--- src/rtl/apb_uart_host_pkg.sv ---
// Shared definitions for the APB UART host: responder register map,
// FIFO_STATUS bit positions and the host sequencer state encoding.
package apb_uart_host_pkg;

    localparam logic [3:0] REG_DATA        = 4'h0;
    localparam logic [3:0] REG_FIFO_STATUS = 4'h4;
    localparam logic [3:0] REG_IRQ_STATUS  = 4'h8;
    localparam logic [3:0] REG_IRQ_ENABLE  = 4'hc;

    localparam int STAT_RX_AVAIL = 0;
    localparam int STAT_TX_SPACE = 1;

    typedef enum logic [2:0] {
        IDLE,
        ST_SETUP,
        ST_ACCESS,
        RD_SETUP,
        RD_ACCESS,
        WR_SETUP,
        WR_ACCESS,
        GAP
    } host_state_e;

    function automatic logic is_setup(input host_state_e s);
        return s inside {ST_SETUP, RD_SETUP, WR_SETUP};
    endfunction

    function automatic logic is_access(input host_state_e s);
        return s inside {ST_ACCESS, RD_ACCESS, WR_ACCESS};
    endfunction

endpackage

--- src/rtl/apb_uart_host.sv ---
// APB initiator that polls a byte-UART responder, streams RX bytes out and
// pushes local TX bytes into the responder's FIFO.
module apb_uart_host
    import apb_uart_host_pkg::*;
#(
    parameter int POLL_GAP = 4
) (
    input  logic        clk,
    input  logic        reset,
    input  logic        enable,
    output logic        PSEL,
    output logic        PENABLE,
    output logic        PWRITE,
    output logic [3:0]  PADDR,
    output logic [31:0] PWDATA,
    input  logic [31:0] PRDATA,
    input  logic        PREADY,
    input  logic        irq,
    input  logic [7:0]  in_data,
    input  logic        in_valid,
    output logic        in_ready,
    output logic [7:0]  out_data,
    output logic        out_valid,
    input  logic        out_ready
);

    localparam logic [7:0] GAP_LOAD = 8'(POLL_GAP);

    host_state_e r_state;
    host_state_e w_next_state;
    logic [7:0]  r_gap_cnt;
    logic        r_psel;
    logic        r_penable;
    logic        r_pwrite;
    logic [3:0]  r_paddr;
    logic [7:0]  r_pwdata;
    logic        r_out_valid;
    logic [7:0]  r_out_data;
    logic        w_take_rx;
    logic        w_take_tx;
    logic        w_in_ready;
    logic        w_rd_done;
    logic        w_unused_prdata;

    // Only the low byte (data) and the two status flags are meaningful.
    assign w_unused_prdata = ^PRDATA[31:8];

    // RX wins only if the holding register is free, so no byte is ever dropped.
    assign w_take_rx = PRDATA[STAT_RX_AVAIL] && !r_out_valid;
    assign w_take_tx = PRDATA[STAT_TX_SPACE] && in_valid;

    always_comb begin
        // NOTE: every signal written here gets a default first so no latch is inferred.
        w_next_state = r_state;
        w_in_ready   = 1'b0;
        w_rd_done    = 1'b0;
        case (r_state)
            IDLE: begin
                if (enable) w_next_state = ST_SETUP;
            end
            ST_SETUP:  w_next_state = ST_ACCESS;
            ST_ACCESS: begin
                if (PREADY) begin
                    if (!enable) begin
                        w_next_state = IDLE;
                    end else if (w_take_rx) begin
                        w_next_state = RD_SETUP;
                    end else if (w_take_tx) begin
                        w_next_state = WR_SETUP;
                        w_in_ready   = 1'b1;
                    end else begin
                        w_next_state = GAP;
                    end
                end
            end
            RD_SETUP:  w_next_state = RD_ACCESS;
            RD_ACCESS: begin
                if (PREADY) begin
                    w_rd_done    = 1'b1;
                    w_next_state = enable ? ST_SETUP : IDLE;
                end
            end
            WR_SETUP:  w_next_state = WR_ACCESS;
            WR_ACCESS: begin
                if (PREADY) w_next_state = enable ? ST_SETUP : IDLE;
            end
            GAP: begin
                if (!enable) begin
                    w_next_state = IDLE;
                end else if (irq || r_gap_cnt <= 8'd1) begin
                    w_next_state = ST_SETUP;
                end
            end
            default: w_next_state = IDLE;
        endcase
    end

    // NOTE: sequential state uses non-blocking assignments so every flop samples pre-edge values.
    always_ff @(posedge clk or negedge reset) begin
        if (!reset) begin
            r_state   <= IDLE;
            r_gap_cnt <= 8'd0;
        end else begin
            r_state <= w_next_state;
            if (r_state == ST_ACCESS && w_next_state == GAP) begin
                r_gap_cnt <= GAP_LOAD;
            end else if (r_state == GAP && r_gap_cnt != 8'd0) begin
                r_gap_cnt <= r_gap_cnt - 8'd1;
            end
        end
    end

    // APB outputs are flops driven from the next state, so they line up with r_state.
    always_ff @(posedge clk or negedge reset) begin
        if (!reset) begin
            r_psel    <= 1'b0;
            r_penable <= 1'b0;
            r_pwrite  <= 1'b0;
            r_paddr   <= 4'h0;
            r_pwdata  <= 8'h00;
        end else begin
            r_psel    <= is_setup(w_next_state) || is_access(w_next_state);
            r_penable <= is_access(w_next_state);
            case (w_next_state)
                ST_SETUP: begin
                    r_paddr  <= REG_FIFO_STATUS;
                    r_pwrite <= 1'b0;
                end
                RD_SETUP: begin
                    r_paddr  <= REG_DATA;
                    r_pwrite <= 1'b0;
                end
                WR_SETUP: begin
                    r_paddr  <= REG_DATA;
                    r_pwrite <= 1'b1;
                end
                default: ;
            endcase
            if (w_in_ready) r_pwdata <= in_data;
        end
    end

    always_ff @(posedge clk or negedge reset) begin
        if (!reset) begin
            r_out_valid <= 1'b0;
            r_out_data  <= 8'h00;
        end else if (w_rd_done) begin
            r_out_valid <= 1'b1;
            r_out_data  <= PRDATA[7:0];
        end else if (r_out_valid && out_ready) begin
            r_out_valid <= 1'b0;
        end
    end

    assign PSEL      = r_psel;
    assign PENABLE   = r_penable;
    assign PWRITE    = r_pwrite;
    assign PADDR     = r_paddr;
    assign PWDATA    = {24'h0, r_pwdata};
    assign in_ready  = w_in_ready;
    assign out_valid = r_out_valid;
    assign out_data  = r_out_data;

endmodule

--- config.mk ---
export PLATFORM = asap7
export DESIGN_NAME = apb_uart_host
export DESIGN_NICKNAME = d
export VERILOG_FILES = /design/src/rtl/apb_uart_host_pkg.sv /design/src/rtl/apb_uart_host.sv
export SDC_FILE = /design/constraint.sdc
export NUM_CORES = 1
export LEC_CHECK = 0
export BUFFER_PORTS_ARGS = -buffer_cell BUFx2_ASAP7_75t_R
export CAP_MARGIN = 20
export CORE_ASPECT_RATIO = 1.4
export CORE_MARGIN = 0.5
export CORE_UTILIZATION = 29
export CORNER = TC
export DETAILED_ROUTE_END_ITERATION = 7
export GPL_TIMING_DRIVEN = 0
export PLACE_DENSITY_LB_ADDON = 0.05
export SKIP_CTS_REPAIR_TIMING = 1
export SYNTH_ARGS = -nofsm -noshare
export SYNTH_HDL_FRONTEND = slang
export SYNTH_SLANG_ARGS = --single-unit
--- constraint.sdc ---
# times in ps, capacitances in fF
create_clock -name clk -period 304 [get_ports clk]
set_clock_uncertainty 20 [all_clocks]
set_input_delay 15.2 -clock clk [delete_from_list [all_inputs] [get_ports clk]]
set_output_delay 15.2 -clock clk [all_outputs]
set_load 2 [all_outputs]
==> qor.txt <==
=================================================================================================================
Maximum number of buffers from clock root to sink                                                               2
Critical path endpoint category                                                                      primary output
Yosys synthesis warning count                                                                                   1
Number of cell rows                                                                                            41
I/O Pins                                                                                                       96
Summed negative setup slack over all endpoints                                                               0 ps
Final HPWL DP                                                                                              365 um
Fraction of layout cells with a size suffix above 1                                                         47.4%
Critical Path Source Type                                                                                register
Detailed-route vias per instance                                                                             4.75
Leading area contributor after synthesis                                                             DFFASRHQNx1_ASAP7_75t_R
Gate count of the mapped netlist                                                                              191
M4 Use GR                                                                                                   2.20%
M3 GRT Util                                                                                                 11.7%
Simple logic cell fraction of the synthesized area                                                          20.6%
Buffers on Ports                                                                                               44
Main combinational cell family by area after synthesis                                               simple AND/OR/NAND/NOR gates
Most Crowded Layer GR                                                                                          M3
Shortest clock period the worst path allows after layout                                                   303 ps
Compound-cell area share of the yosys netlist                                                               13.9%
1st-iter DRT viols                                                                                             15
Area of the mapped netlist                                                                               25.8 um2
First-pass GRT wire length                                                                                 782 um
Number of levels the H-tree was split into                                                                      2
Number of inserted diodes                                                                                       0
Area added between synthesis and finish                                                                     52.3%
Data arrival at the endpoint of the critical path                                                          268 ps
TritonCTS clock tree                                                                                         done
Critical Path Fanout Max                                                                                        6
Run status                                                                                           finished, final reports clean
Total DRC errors in the routed layout                                                                           0
Final layout net count                                                                                        406
Remaining antenna violation count                                                                               0
Sinks on Clock Net                                                                                             32
Post-layout util                                                                                            45.1%
Hold Crit Endpoint                                                                                     r_state[0]
Fraction of the yosys area taken by sequential cells                                                        47.0%
Insertion delay of the later-clocked pin in the worst-skew pair                                             54 ps
Total wirelength of the detailed-routed design                                                             505 um
Worst hold-check path type                                                                              in -> reg
Normalized max-slew margin                                                                                  54.4%
Worst slack on hold paths                                                                                 2.76 ps
Peak supply drop                                                                                          3090 uV
Total leakage power                                                                                       29.3 nW
Worst reg2reg path depth                                                                                        6
Setup repair after global routing missed its margin                                                           yes
Cell at the root of the clock tree                                                                   BUFx4_ASAP7_75t_R
Yosys reg bits                                                                                                 32
Leading cell types by total area after synthesis                                                     DFFASRHQNx1_ASAP7_75t_R (47%), BUFx2_ASAP7_75t_R (8.2%), AO21x1_ASAP7_75t_R (6.1%), NOR2x1_ASAP7_75t_R (6.1%), INVx1_ASAP7_75t_R (5.4%)
WP data required                                                                                           269 ps
Share of synthesized registers carrying an async set or reset                                                100%
Total chip power                                                                                         0.654 mW
Final count of pins violating max slew                                                                          0
Horiz. Die Dim                                                                                            8.98 um
Reg-to-reg critical path startpoint                                                                    r_state[1]
Final count of negative-setup-slack endpoints                                                                   0
Yosys top cell area share                                                                                   47.0%
Startpoint of the worst hold path                                                                          enable
GR M2 Demand/Resource                                                                                       11.3%
Vias after detailed routing                                                                                 2,094
Global route total overflow                                                                                     0
Placeable core region                                                                                    87.3 um2
Number of hold violations in the final report                                                                   0
Hold depth                                                                                                      4
Initial Utilization                                                                                         29.6%
Synth Area per Inst                                                                                     0.135 um2
Peak Freq                                                                                                3300 MHz
Power per cell area                                                                                  16,600 nW/um2
Pin count of the biggest net entering global routing                                                           33
Number of global-route vias before repair                                                                   1,773
Ratio of final minimum period to clock period                                                               99.8%
R2r endpoint                                                                                         r_gap_cnt[4]
Die Height                                                                                                12.2 um
Actual transition at the worst max-transition pin                                                          146 ps
XOR/XNOR share of the synthesized area                                                                      1.86%
Iteration count of the initial detailed-routing pass                                                            2
Full die area                                                                                             109 um2
Type of the worst setup path                                                                           reg -> out
Reg clk slew, reported paths                                                                                20 ps
Slack of the worst reg-to-reg path                                                                           3 ps
Inserted Clock Buffers                                                                                          5
Unique masters post-synth                                                                                      38
Commonest cells post-synth                                                                           DFFASRHQNx1_ASAP7_75t_R (32), INVx1_ASAP7_75t_R (32), BUFx2_ASAP7_75t_R (29), AO21x1_ASAP7_75t_R (18), NOR2x1_ASAP7_75t_R (18)
Arithmetic-cell share of the synthesized area counting full adders, half adders and majority gates             0%
Placer congestion estimate                                                                                  0.516
MaxCap Viol Count                                                                                               0
All-layer global routing usage                                                                              5.73%
Prevailing post-synth register cell                                                                  DFFASRHQNx1_ASAP7_75t_R
Post-detailed-route wirelength per cell                                                                   1.15 um
=================================================================================================================
[where the power goes]
part / internal (mW) / switching [mW]
Sequential: 0.201 / 0.0389
Combinational: 0.173 / 0.149
Clock: 0.0516 / 0.0406
Total: 0.426 / 0.228
[worst max-delay path by stage]
stage / from / to / slack [ps] / cells past startpoint
final: r_state[1] / in_ready / 0.7 / 5
after global routing: r_state[1] / in_ready / -7 / 5
after CTS: r_state[1] / in_ready / -54 / 5
after detailed placement: r_state[1] / r_pwdata[5] / 5 / 5
after global placement: r_state[1] / r_pwdata[5] / 4 / 5
after floorplan: r_state[1] / r_pwdata[5] / 20 / 5
[flip-flops by register name, summed over array words and instances, names as in the netlist]
name,cells
PWRITE,1
PADDR,1
out_valid,1
r_gap_cnt,8
r_pwdata,8
PSEL,1
PENABLE,1
r_state,3
out_data,8
[cells in the final DEF (no fill, tap or decap), types with 2 or more instances in the layout]
cell / synthesis / layout
OA21x2_ASAP7_75t_R: 7 / 7
AND2x4_ASAP7_75t_R: 2 / 2
BUFx2_ASAP7_75t_R: 29 / 125
NOR2x1_ASAP7_75t_R: 18 / 18
BUFx6f_ASAP7_75t_R: 2 / 3
NAND2x1_ASAP7_75t_R: 5 / 5
BUFx4_ASAP7_75t_R: 0 / 5
BUFx3_ASAP7_75t_R: 1 / 8
XNOR2x2_ASAP7_75t_R: 2 / 2
AND4x1_ASAP7_75t_R: 3 / 3
AOI211x1_ASAP7_75t_R: 2 / 2
AND3x1_ASAP7_75t_R: 7 / 7
TIEHIx1_ASAP7_75t_R: 1 / 32
AO21x1_ASAP7_75t_R: 18 / 18
OAI21x1_ASAP7_75t_R: 2 / 2
BUFx8_ASAP7_75t_R: 0 / 2
OR5x1_ASAP7_75t_R: 2 / 2
DFFASRHQNx1_ASAP7_75t_R: 32 / 32
INVx2_ASAP7_75t_R: 2 / 2
TIELOx1_ASAP7_75t_R: 1 / 27
INVx1_ASAP7_75t_R: 32 / 32
AOI22x1_ASAP7_75t_R: 2 / 2
AND2x2_ASAP7_75t_R: 4 / 4
[routing by layer]
layer	vias to the layer above	part of all wire [%]	wire, um
M1	853	-	-
M4	48	6.9	35
M5	0	5.1	26
M6	0	0	0
M7	-	0	0
M3	95	51	256
M2	1098	37	187
[kinds of logic after synthesis]
| logic type | count (synthesis) |
|---|---|
| AOI/OAI and AO/OA | 34 |
| buffers and inverters | 68 |
| xor gates and xnor gates | 3 |
| and+or+nand+nor | 52 |
| other | 2 |
| DFF | 32 |
[layout make-up]
class	instances	area (um2)
tap	82	2.39
inverter	35	1.62
timing repair buffer	104	7.76
buffer	33	2.61
fill	511	47.9
sequential	32	12.1
multi-input combinational	89	9.39
clock buffer	7	0.860
tie	59	2.58
[metrics by stage]
step           setup slack [ps]  cells  instance area [um2]
5_1_grt                   -6.66    441                 39.3
2_1_floorplan              20.3    248                 28.3
4_1_cts                   -54.2    381                 34.8
3_3_place_gp               4.01    374                 33.9
6_report                  0.706    441                 39.3
3_5_place_dp               5.17    374                 33.9
[critical path, stage by stage (launching register included)]
cell	delay (ps)
DFFASRHQNx1_ASAP7_75t_R	77
INVx2_ASAP7_75t_R	20
AND4x2_ASAP7_75t_R	40
AND5x2_ASAP7_75t_R	37
BUFx6f_ASAP7_75t_R	22
BUFx6f_ASAP7_75t_R	17
(Power assumes the default switching activity.)
